<file path="config.mk">
export PLATFORM = ihp-sg13g2
export DESIGN_NAME = uart_tx_arbiter
export DESIGN_NICKNAME = d
export VERILOG_FILES = /design/src/rtl/uart_pkg.sv /design/src/rtl/uart_tx_arbiter_rr_pick.sv /design/src/rtl/uart_tx_arbiter.sv
export SDC_FILE = /design/constraint.sdc
export NUM_CORES = 1
export LEC_CHECK = 0
export BUFFER_PORTS_ARGS = -buffer_cell sg13g2_buf_2
export CAP_MARGIN = 10
export CELL_PAD_IN_SITES_DETAIL_PLACEMENT = 0
export CELL_PAD_IN_SITES_GLOBAL_PLACEMENT = 1
export CORE_AREA = 25 25 88 91
export DETAILED_ROUTE_END_ITERATION = 8
export DIE_AREA = 0 0 113 116
export PLACE_DENSITY_LB_ADDON = 0.1
export SLEW_MARGIN = 15
export SYNTH_ARGS = -nofsm -noshare
export SYNTH_HDL_FRONTEND = slang
export SYNTH_SLANG_ARGS = --single-unit
</file>
<file path="constraint.sdc">
create_clock -name clk -period 1.6 [get_ports clk]
set_input_delay 0.08 -clock clk [delete_from_list [all_inputs] [get_ports clk]]
set_output_delay 0.08 -clock clk [all_outputs]
set_load 0.005 [all_outputs]
</file>
<file path="src/rtl/uart_pkg.sv">
// ============================================================================
//  Module : uart_pkg
//  Brief  : Shared UART types and constants: arbiter state encoding,
//           frame delimiters and the default per-byte stall limit.
//  Rev    : 1.0  initial release
// ============================================================================
`default_nettype none

package uart_pkg;

    typedef enum logic [1:0] {
        IDLE = 2'd0,
        SEND = 2'd1,
        XMIT = 2'd2,
        WAIT = 2'd3
    } arb_state_t;

    localparam logic [7:0] DELIM1 = 8'hAA;
    localparam logic [7:0] DELIM2 = 8'h55;

    // One byte time at 50 MHz is far shorter; this is a 20.8 ms stall limit.
    localparam int unsigned DEF_TIMEOUT_CYC = 1041666;

endpackage

`default_nettype wire

</file>
<file path="src/rtl/uart_tx_arbiter_rr_pick.sv">
// ============================================================================
//  Module : rr_pick
//  Brief  : Combinational round-robin picker. Searches i_req from i_ptr
//           upward with wrap; returns a one-hot winner and its index.
//  Rev    : 1.0  initial release
// ============================================================================
`default_nettype none

module rr_pick #(
    parameter  int NUM_REQ = 2,
    localparam int IW      = (NUM_REQ > 1) ? $clog2(NUM_REQ) : 1
) (
    input  logic [NUM_REQ-1:0] i_req,
    input  logic [IW-1:0]      i_ptr,
    output logic [NUM_REQ-1:0] o_gnt,
    output logic [IW-1:0]      o_idx,
    output logic               o_any
);

    int          w_cand;
    logic [IW-1:0] w_cand_idx;

    always_comb begin
        o_gnt      = '0;
        o_idx      = '0;
        o_any      = 1'b0;
        w_cand     = 0;
        w_cand_idx = '0;
        for (int i = 0; i < NUM_REQ; i++) begin
            w_cand = int'(i_ptr) + i;
            if (w_cand >= NUM_REQ) begin
                w_cand = w_cand - NUM_REQ;
            end
            w_cand_idx = w_cand[IW-1:0];
            if (!o_any && i_req[w_cand_idx]) begin
                o_any             = 1'b1;
                o_gnt[w_cand_idx] = 1'b1;
                o_idx             = w_cand_idx;
            end
        end
    end

endmodule

`default_nettype wire

</file>
<file path="src/rtl/uart_tx_arbiter.sv">
// ============================================================================
//  Module : uart_tx_arbiter
//  Brief  : Frame-atomic round-robin arbiter sharing one UART_tx between
//           NUM_REQ byte-stream sources. Optional stall timeout under
//           `ARB_TIMEOUT_EN` (default build: no timeout, abort tied low).
//  Rev    : 1.0  initial release
// ============================================================================
`default_nettype none

module uart_tx_arbiter
    import uart_pkg::*;
#(
    parameter int          NUM_REQ     = 2,
    parameter int unsigned TIMEOUT_CYC = DEF_TIMEOUT_CYC
) (
    input  logic                 clk,
    input  logic                 rst,
    input  logic [NUM_REQ-1:0]   req_vld,
    input  logic [8*NUM_REQ-1:0] req_data,
    input  logic [NUM_REQ-1:0]   req_last,
    output logic [NUM_REQ-1:0]   req_ack,
    output logic [NUM_REQ-1:0]   grant,
    output logic                 busy,
    output logic                 trmt,
    output logic [7:0]           tx_data,
    input  logic                 tx_done,
    output logic                 abort
);

    localparam int            c_iw       = (NUM_REQ > 1) ? $clog2(NUM_REQ) : 1;
    localparam logic [c_iw-1:0] c_last_idx = c_iw'(NUM_REQ - 1);

    if (NUM_REQ < 1 || NUM_REQ > 8) begin : g_num_req_chk
        $error("NUM_REQ must be in 1..8");
    end
    if (TIMEOUT_CYC < 2) begin : g_timeout_chk
        $error("TIMEOUT_CYC must be at least 2");
    end

    arb_state_t        r_state;
    logic [NUM_REQ-1:0] r_grant;
    logic [c_iw-1:0]   r_gidx;
    logic [c_iw-1:0]   r_rr_ptr;
    logic              r_last;
    logic              r_trmt;
    logic [7:0]        r_tx_data;

    logic [NUM_REQ-1:0] w_pick_gnt;
    logic [c_iw-1:0]    w_pick_idx;
    logic               w_pick_any;
    logic               w_vld_g;
    logic [7:0]         w_data_g;
    logic               w_last_g;
    logic [c_iw-1:0]    w_next_ptr;

    rr_pick #(
        .NUM_REQ (NUM_REQ)
    ) u_rr_pick (
        .i_req (req_vld),
        .i_ptr (r_rr_ptr),
        .o_gnt (w_pick_gnt),
        .o_idx (w_pick_idx),
        .o_any (w_pick_any)
    );

    assign w_vld_g    = req_vld[r_gidx];
    assign w_data_g   = req_data[r_gidx*8 +: 8];
    assign w_last_g   = req_last[r_gidx];
    // The owner just served drops to lowest priority for the next frame.
    assign w_next_ptr = (r_gidx == c_last_idx) ? '0 : r_gidx + 1'b1;

`ifdef ARB_TIMEOUT_EN
    localparam int              c_cw     = $clog2(TIMEOUT_CYC);
    localparam logic [c_cw-1:0] c_to_max = c_cw'(TIMEOUT_CYC - 1);

    logic [c_cw-1:0] r_stall;
    logic            r_abort;

    always_ff @(posedge clk or posedge rst) begin
        if (rst) begin
            r_state   <= IDLE;
            r_grant   <= '0;
            r_gidx    <= '0;
            r_rr_ptr  <= '0;
            r_last    <= 1'b0;
            r_trmt    <= 1'b0;
            r_tx_data <= 8'h00;
            r_stall   <= '0;
            r_abort   <= 1'b0;
        end else begin
            r_trmt  <= 1'b0;
            r_abort <= 1'b0;
            case (r_state)
                IDLE: if (w_pick_any) begin
                    r_grant <= w_pick_gnt;
                    r_gidx  <= w_pick_idx;
                    r_stall <= '0;
                    r_state <= SEND;
                end
                SEND: if (w_vld_g) begin
                    r_tx_data <= w_data_g;
                    r_last    <= w_last_g;
                    r_trmt    <= 1'b1;
                    r_state   <= XMIT;
                end else if (r_stall == c_to_max) begin
                    r_abort  <= 1'b1;
                    r_grant  <= '0;
                    r_rr_ptr <= w_next_ptr;
                    r_state  <= IDLE;
                end else begin
                    r_stall <= r_stall + 1'b1;
                end
                XMIT: r_state <= WAIT;
                WAIT: if (tx_done) begin
                    if (r_last) begin
                        r_grant  <= '0;
                        r_rr_ptr <= w_next_ptr;
                        r_state  <= IDLE;
                    end else begin
                        r_stall <= '0;
                        r_state <= SEND;
                    end
                end
                default: r_state <= IDLE;
            endcase
        end
    end

    assign abort = r_abort;
`else
    always_ff @(posedge clk or posedge rst) begin
        if (rst) begin
            r_state   <= IDLE;
            r_grant   <= '0;
            r_gidx    <= '0;
            r_rr_ptr  <= '0;
            r_last    <= 1'b0;
            r_trmt    <= 1'b0;
            r_tx_data <= 8'h00;
        end else begin
            r_trmt <= 1'b0;
            case (r_state)
                IDLE: if (w_pick_any) begin
                    r_grant <= w_pick_gnt;
                    r_gidx  <= w_pick_idx;
                    r_state <= SEND;
                end
                SEND: if (w_vld_g) begin
                    r_tx_data <= w_data_g;
                    r_last    <= w_last_g;
                    r_trmt    <= 1'b1;
                    r_state   <= XMIT;
                end
                XMIT: r_state <= WAIT;
                WAIT: if (tx_done) begin
                    if (r_last) begin
                        r_grant  <= '0;
                        r_rr_ptr <= w_next_ptr;
                        r_state  <= IDLE;
                    end else begin
                        r_state <= SEND;
                    end
                end
                default: r_state <= IDLE;
            endcase
        end
    end

    assign abort = 1'b0;
`endif

    // The ack is combinational so the source can advance on the same edge
    // that latches its byte into tx_data.
    always_comb begin
        req_ack = '0;
        if (r_state == SEND && w_vld_g) begin
            req_ack = r_grant;
        end
    end

    assign grant   = r_grant;
    assign busy    = (r_state != IDLE);
    assign trmt    = r_trmt;
    assign tx_data = r_tx_data;

endmodule

`default_nettype wire

</file>
==> results of run 1 <==
[critical path, stage by stage, from the launching register on]
cell	delay (ns)
dfrbpq_1	0.29
mux2_1	0.15
nand2_2	0.06
inv_2	0.09
buf_1	0.19
and2_1	0.13
buf_2	0.07
[cell families (layout without fill, tap and decap cells)]
group                  Yosys count  after routing  synth area share (%)
muxes                           21             21                 26.55
DFF                             16             16                 54.62
and+or+nand+nor                 12             12                 7.965
buffers and inverters            8             50                 5.183
AOI/OAI and AO/OA                7              7                 5.181
other                            1              1                0.5057
[cells in the mapped netlist (all sizes together)]
| cell type | n |
|---|---|
| tielo | 1 |
| dfrbpq | 16 |
| o21ai | 2 |
| nor2b | 1 |
| buf | 3 |
| nor2 | 2 |
| a21o | 1 |
| mux2 | 21 |
| nand4 | 1 |
| nand2 | 4 |
| a221oi | 1 |
| a22oi | 1 |
| a21oi | 2 |
| and2 | 3 |
| inv | 5 |
| and3 | 1 |
[metal layers]
| layer | vias up | track usage (%) | wire, um |
|---|---|---|---|
| Metal5 | - | 0 | 0 |
| Metal4 | 0 | 0 | 4 |
| Metal3 | 4 | 5.627 | 1381 |
| Metal2 | 265 | 8.685 | 1742 |
| Metal1 | 320 | - | - |
[where the power goes]
part / internal, mW / total [mW] / switching, mW
Sequential: 0.806 / 0.897 / 0.0909
Clock: 0.0618 / 0.151 / 0.0895
Combinational: 0.319 / 0.498 / 0.179
Total: 1.19 / 1.55 / 0.359
[metrics by stage]
stage	hold WS, ns	utilization (%)	worst slack, ns	std cells
global placement	0.2896	43.67	0.5294	102
detailed placement	0.3022	43.67	0.4957	102
global route	0.1162	44.80	0.2085	107
finish	0.1065	44.80	0.3436	107
CTS	0.1073	44.80	0.3011	107
floorplan	0.1991	-	0.7664	65
[cell type report]
class / instances / area share [%]
clock buffers: 5 / 2.525
inverters: 5 / 1.919
multi-input cells: 40 / 31.72
flip-flops and latches: 16 / 43.64
tie cells: 1 / 0.4040
repair buffers: 40 / 19.80
[worst max path at each step]
stage	startpoint	to	slack [ns]	cells past startpoint
floorplan	r_state[0]	grant[1]	0.77	3
global placement	r_gidx	tx_data[5]	0.53	5
detailed placement	r_gidx	tx_data[7]	0.50	5
CTS	r_gidx	req_ack[1]	0.30	6
global route	r_gidx	req_ack[1]	0.21	6
finish	r_gidx	req_ack[1]	0.34	6
[sequential cells by signal, summed over array words and instances, names as in the netlist]
name and flops:
trmt 1, grant 2, r_last 1, r_rr_ptr 1
r_state 2, tx_data 8, r_gidx 1
==> flow_summary.yaml, run 1 <==
cts:
  clock-sinks: 16
  ctsResizeCount: 0
  cts_hold_buf: 0
  ctsLongestPathBuffers: 2
  clock_latency_ns: 0.19
  cts_setup_buffers: 0
  cts_tree: "built"
  cts.clk_slew.worst_paths_ns: 0.05
  cts_root_buf: "buf_2"
  cts_buffers: 5
  htreeDepth: 2
critical_path:
  endpoint_kind: "primary output"
  r2r_cells: 5
  r2r-start: "r_gidx"
  worstSetupStartpointType: "flip-flop"
  reg2reg_slack_ns: 0.50
  cp.arrival_ns: 1.18
  worstPathRequired_ns: 1.52
  criticalPathCategory: "reg -> out"
  timing.rr.end: "tx_data[6]"
  worstPathMaxFanout: 7
global_routing:
  grt_pass1_wl_mm: 4.593
  overflow: 0
  grt_max_degree: 8
  grt_pass1_vias: 675
  grt_antenna_before_repair: 0
  track_usage_pct: 3.507
sta:
  hold_viol_final: 0
  timing.slew.headroom_pct: 90.60
  timing_worst_slew_pin_value_ns: 0.2358
  fin_setup_tns_ns: 0
  fmax_mhz: 795.9
  fin_skew_ns: 0.008719
  drv_fanout: 0
  report.final.slew_viol_count: 0
  report.final.setup_viol: 0
  fin_crit_ns: 1.256
  rsz0062_at_grt: "false"
  finalCritPeriodShare_pct: 78.52
floorplanning:
  dieArea_mm2: 0.01311
  core-area_mm2: 0.004010
  start_util_pct: 35.79
  dieHeight_um: 116
  io_pins: 38
  tap_cells: 0
  die_x_um: 113
  num_rows: 17
cells_and_area:
  final_cell_area_mm2: 0.001796
  final_nets: 132
  final_common_cell: "buf_2"
  fillCellCount: 259
  diodes: 0
  seqCellArea_um2: 783.8
  area_growth_pct: 25.16
  multi_input_area_um2: 569.7
  drive_above_1_share_pct: 42.99
  layout_common_cells: "buf_2 (41), mux2_1 (21), dfrbpq_1 (16)"
route:
  first_pass_iters: 3
  wl_per_cell_um: 29.23
  route.detailed.drc: 0
  wl_mm: 3.128
  ant_nets: 0
  route.vias.total: 589
  drtIter0Drc: 62
  viasPerCell: 5.505
worst_hold_path:
  min-delay-start: "req_vld[1]"
  hold_end: "r_gidx"
  hold_path.class: "in -> reg"
  holdPathStages: 3
synthesis:
  yosysSeqAreaShare_pct: 54.62
  yosysWarnings: 1
  synth_area_leader_cell: "dfrbpq_1"
  synth_fp_nets: 88
  syn_inst: 65
  ys_types: 21
  netlist_area_mm2: 0.001435
  ys_seq_elements: 16
  synth_area_leaders: "dfrbpq_1 (55%), mux2_1 (27%), and2_1 (1.9%), buf_8 (1.6%), nand2_1 (1.5%)"
  netlist.area_leader.share_pct: 54.62
  avgSynthCellArea_um2: 22.08
placement:
  dp.final_hpwl_mm: 2.554
  numPortBuffers: 36
  place_congestion: 0.5152
  placed_area_mm2: 0.001751
power_and_ir_drop:
  p_per_area_mw_per_mm2: 860.9
  leakagePower_nw: 146.5
  power_mw: 1.546
  ir_worst_vdd_v: 0.003752
run:
  drv_cap: 0
outcome:
  status: "finished clean"
Power figures use the tool's default switching activity.
==> run 2: changes to the inputs <==
--- a/config.mk
+++ b/config.mk
@@ -9,9 +9,9 @@
 export CAP_MARGIN = 10
 export CELL_PAD_IN_SITES_DETAIL_PLACEMENT = 0
 export CELL_PAD_IN_SITES_GLOBAL_PLACEMENT = 1
-export CORE_AREA = 25 25 88 91
+export CORE_MARGIN = 25
+export CORE_UTILIZATION = 34
 export DETAILED_ROUTE_END_ITERATION = 8
-export DIE_AREA = 0 0 113 116
 export PLACE_DENSITY_LB_ADDON = 0.1
 export SLEW_MARGIN = 15
 export SYNTH_ARGS = -nofsm -noshare
==> constraint.sdc (replaced) <==
create_clock -name clk -period 1.1 [get_ports clk]
set_input_delay 0.055 -clock clk [delete_from_list [all_inputs] [get_ports clk]]
set_output_delay 0.055 -clock clk [all_outputs]
set_load 0.005 [all_outputs]
==> flow_summary.yaml, run 2 (same netlist as run 1, synthesis figures left out) <==
cts:
  clock_latency_ns: 0.18
  cts_buffers: 5
  clock-sinks: 16
  cts.clk_slew.worst_paths_ns: 0.05
  cts_hold_buf: 0
  cts_tree: "built"
  htreeDepth: 2
  cts_root_buf: "buf_2"
  ctsLongestPathBuffers: 2
floorplanning:
  die_x_um: 115.0
  tap_cells: 0
  start_util_pct: 36.89
  io_pins: 38
  num_rows: 16
  dieHeight_um: 115.0
  core-area_mm2: 0.003890
  dieArea_mm2: 0.01322
sta:
  report.final.setup_viol: 0
  fin_setup_tns_ns: 0
  timing.slew.headroom_pct: 90.35
  timing_worst_slew_pin_value_ns: 0.2419
  rsz0062_at_grt: "false"
  drv_fanout: 0
  finalCritPeriodShare_pct: 91.34
  report.final.slew_viol_count: 0
  hold_viol_final: 0
  fmax_mhz: 995.3
  fin_crit_ns: 1.005
  fin_skew_ns: 0.006624
placement:
  dp.final_hpwl_mm: 2.575
  placed_area_mm2: 0.001774
  place_congestion: 0.4940
  numPortBuffers: 36
route:
  drtIter0Drc: 42
  route.detailed.drc: 0
  route.vias.total: 594
  first_pass_iters: 4
  ant_nets: 0
  wl_per_cell_um: 28.09
  viasPerCell: 5.450
  wl_mm: 3.062
power_and_ir_drop:
  leakagePower_nw: 137.4
  p_per_area_mw_per_mm2: 1254
  p_int_mw: 1.773
  ir_worst_vdd_v: 0.006791
  power_mw: 2.303
  p_comb_share_pct: 34.7
  p_clk_share_pct: 9.3
  seq_power_share_pct: 56.0
  p_sw_mw: 0.5298
  switching_share_pct: 23.00
critical_path:
  endpoint_kind: "primary output"
  reg2reg_slack_ns: 0.11
  worstPathMaxFanout: 7
  crit_end: "req_ack[1]"
  worstSetupStartpointType: "flip-flop"
  r2r_cells: 3
  crit_path_start: "r_gidx"
  cp.arrival_ns: 0.95
  timing.rr.end: "grant[1]"
  worstPathRequired_ns: 1.04
  r2r-start: "r_state[1]"
  criticalPathCategory: "reg -> out"
global_routing:
  grt_pass1_wl_mm: 4.464
  grt_max_degree: 8
  grt_antenna_before_repair: 0
  track_usage_pct: 3.326
  grt_pass1_vias: 664
  overflow: 0
cells_and_area:
  fillCellCount: 243
  layout_common_cells: "buf_2 (43), mux2_1 (21), dfrbpq_1 (15)"
  drive_above_1_share_pct: 45.87
  area_growth_pct: 27.94
  final_common_cell: "buf_2"
  diodes: 0
  final_cell_area_mm2: 0.001836
  final_nets: 134
  largest_reg_flops: 8
worst_hold_path:
  hold_path.class: "in -> reg"
  min-delay-start: "req_vld[1]"
run:
  drv_cap: 0
outcome:
  status: "finished clean"
[run 2: cell types whose count changed in the layout (fill, tap and decap cells not counted), sizes merged]
cell,delta
buf,+2
[run 2: worst max-delay path, cell delays in order (launching register included)]
cell and delay [ns]:
dfrbpq_1 0.22, mux2_1 0.16, nand2_2 0.07, inv_4 0.06, buf_2 0.09, and2_1 0.09
buf_2 0.07
[run 2: layout make-up]
class | count | area (um2) | share of cell area (%)
Clock buffer | 5 | 45.36 | 2.470
Tie cell | 1 | 7.258 | 0.3953
Timing Repair Buffer | 42 | 390.1 | 21.25
Inverter | 5 | 38.10 | 2.075
Multi-Input combinational cell | 40 | 569.7 | 31.03
Sequential cell | 16 | 785.6 | 42.79
[run 2: worst min path at each step]
stage	endpoint	slack, ns	cells after the start
after floorplan	r_gidx	0.17	2
after global placement	trmt	0.28	1
after detailed placement	r_gidx	0.28	3
after CTS	r_gidx	0.08	3
after global routing	r_gidx	0.1	3
final	r_gidx	0.09	3
[run 2: layer usage]
metal	part of all wire, %	vias up	routed length, um	GRT usage [%]
Metal5	0	-	0	0
Metal4	1.2	0	36	0
Metal3	46	9	1401	5.513
Metal2	53	259	1623	8.082
Metal1	-	326	-	-
[run 2: power groups by stage]
stage | Sequential, mW | Clock, mW | Combinational (mW)
final | 1.29 | 0.215 | 0.799
after global placement | 1.29 | 0 | 0.799
after floorplan | 1.28 | 0 | 0.518
after detailed placement | 1.31 | 0 | 0.784
after CTS | 1.29 | 0.218 | 0.793
after global routing | 1.32 | 0.241 | 0.882
[run 2: per-stage QoR]
stage / setup WS (ns) / std cells / hold slack [ns] / util (%)
2_1_floorplan: 0.2664 / 65 / 0.1741 / -
3_3_place_gp: 0.1150 / 104 / 0.2821 / 45.62
4_1_cts: 0.02927 / 109 / 0.08324 / 46.78
3_5_place_dp: 0.1308 / 104 / 0.2789 / 45.62
5_1_grt: 0.004293 / 109 / 0.09566 / 47.20
6_report: 0.09525 / 109 / 0.08549 / 47.20
[run 2: repair_timing]
action | 4_1_cts | 5_1_grt
resized for setup | 0 | 4
setup buffers | 0 | 0
setup endpoints to repair | 0 | 2
==> run 3: changes to the inputs <==
--- a/config.mk
+++ b/config.mk
@@ -5,7 +5,7 @@
 export SDC_FILE = /design/constraint.sdc
 export NUM_CORES = 1
 export LEC_CHECK = 0
-export BUFFER_PORTS_ARGS = -buffer_cell sg13g2_buf_2
+export BUFFER_PORTS_ARGS = -buffer_cell sg13g2_buf_4
 export CAP_MARGIN = 10
 export CELL_PAD_IN_SITES_DETAIL_PLACEMENT = 0
 export CELL_PAD_IN_SITES_GLOBAL_PLACEMENT = 1
==> flow_summary.yaml, run 3 (same netlist as run 1, synthesis figures left out) <==
global_routing:
  track_usage_pct: 3.390
  overflow: 0
  grt_pass1_vias: 644
  grt_max_degree: 9
  grt_pass1_wl_mm: 4.514
  grt_antenna_before_repair: 0
critical_path:
  worstPathMaxFanout: 8
  crit_path_start: "r_state[0]"
  cp.arrival_ns: 0.94
  worstSetupStartpointType: "flip-flop"
  criticalPathCategory: "reg -> out"
  r2r-start: "r_state[1]"
  worstPathRequired_ns: 1.04
  endpoint_kind: "primary output"
cts:
  clock-sinks: 16
  cts_buffers: 5
  cts_tree: "built"
  clock_latency_ns: 0.18
  cts_hold_buf: 0
  ctsLongestPathBuffers: 2
  htreeDepth: 2
  cts_root_buf: "buf_2"
  cts.clk_slew.worst_paths_ns: 0.05
sta:
  fin_skew_ns: 0.007804
  report.final.slew_viol_count: 0
  report.final.setup_viol: 0
  hold_viol_final: 0
  timing.slew.headroom_pct: 90.62
  rsz0062_at_grt: "false"
  finalCritPeriodShare_pct: 90.00
  fin_crit_ns: 0.9900
  timing_worst_slew_pin_value_ns: 0.2351
  fmax_mhz: 1010
  fin_setup_tns_ns: 0
  drv_fanout: 0
route:
  dr_wl_metal3_mm: 1.405
  wl_mm: 3.149
  wl_per_cell_um: 28.63
  route.detailed.drc: 0
  ant_nets: 0
  first_pass_iters: 4
  routed-wl-metal4_um: 1
  viasPerCell: 5.318
  route.vias.total: 585
  drtIter0Drc: 46
  routedLengthmetal2_mm: 1.743
cells_and_area:
  final_common_cell: "buf_4"
  drive_above_1_share_pct: 46.36
  fin_cells: 110
  layout_common_cells: "buf_4 (36), mux2_1 (21), dfrbpq_1 (14)"
  largest_reg_flops: 8
  diodes: 0
  utilization_pct: 52.47
  final_cell_area_mm2: 0.002041
  final_nets: 135
  area_growth_pct: 42.23
placement:
  dp.cells: 103
  numPortBuffers: 36
  place_congestion: 0.4995
  placed_area_mm2: 0.001974
  dp.final_hpwl_mm: 2.666
run:
  drv_cap: 0
floorplanning:
  io_pins: 38
  die_x_um: 115.0
  start_util_pct: 36.89
  core-area_mm2: 0.003890
  dieArea_mm2: 0.01322
  tap_cells: 0
  num_rows: 16
  dieHeight_um: 115.0
worst_hold_path:
  hold_path.class: "in -> reg"
  min-delay-start: "req_vld[1]"
power_and_ir_drop:
  leakagePower_nw: 131.0
  ir_worst_vdd_v: 0.005049
  p_per_area_mw_per_mm2: 1195
outcome:
  status: "finished clean"
## run 3: final timing paths
path,slack (ns),endpoint,cells past startpoint
min in group asynchronous,0.13,tx_data[3],2
worst max register to register,0.13,grant[0],3
worst min-delay path,0.07,r_gidx,3
worst min register to register,0.31,r_rr_ptr,2
worst max-delay path,0.11,req_ack[0],6
max in group asynchronous,0.74,r_state[1],3
## run 3: final cells by class
| class | instances | area, um2 |
|---|---|---|
| Clock buffer | 5 | 45.36 |
| Inverter | 5 | 38.10 |
| Timing Repair Buffer | 43 | 593.3 |
| Sequential cell | 16 | 787.5 |
| Tie cell | 1 | 7.258 |
| Fill cell | 226 | 1849 |
| Multi-Input combinational cell | 40 | 569.7 |
## run 3: power by group
group	internal, mW	switching, mW
Sequential	1.18	0.120
Combinational	0.619	0.312
Clock	0.0897	0.118
## run 3: timing repair
| item | in CTS | in global routing |
|---|---|---|
| setup buffers | 0 | 2 |
| setup endpoints to repair | 0 | 2 |
| resized for setup | 0 | 3 |
## run 3: worst max-delay path: stages, from the launching register on
cell and delay (ns):
dfrbpq_2 0.22, nor2b_1 0.12, nand2_2 0.08, inv_4 0.06, buf_8 0.09, and2_1 0.09
buf_4 0.09
## run 3: metrics by stage
stage	setup slack, ns	hold slack, ns	total power, mW
after floorplan	0.2664	0.1741	1.798
after detailed placement	0.1358	0.2583	2.228
final	0.1100	0.06605	2.440
after global routing	0.002249	0.04559	2.582
after CTS	0.01047	0.05804	2.440
after global placement	0.1203	0.2574	2.228
## run 3: routing by layer
metal / share of wire (%) / vias to the layer above / track usage [%]
Metal1: - / 327 / -
Metal2: 55 / 256 / 8.597
Metal3: 45 / 2 / 5.345
Metal4: 0.032 / 0 / 0
Metal5: 0 / - / 0
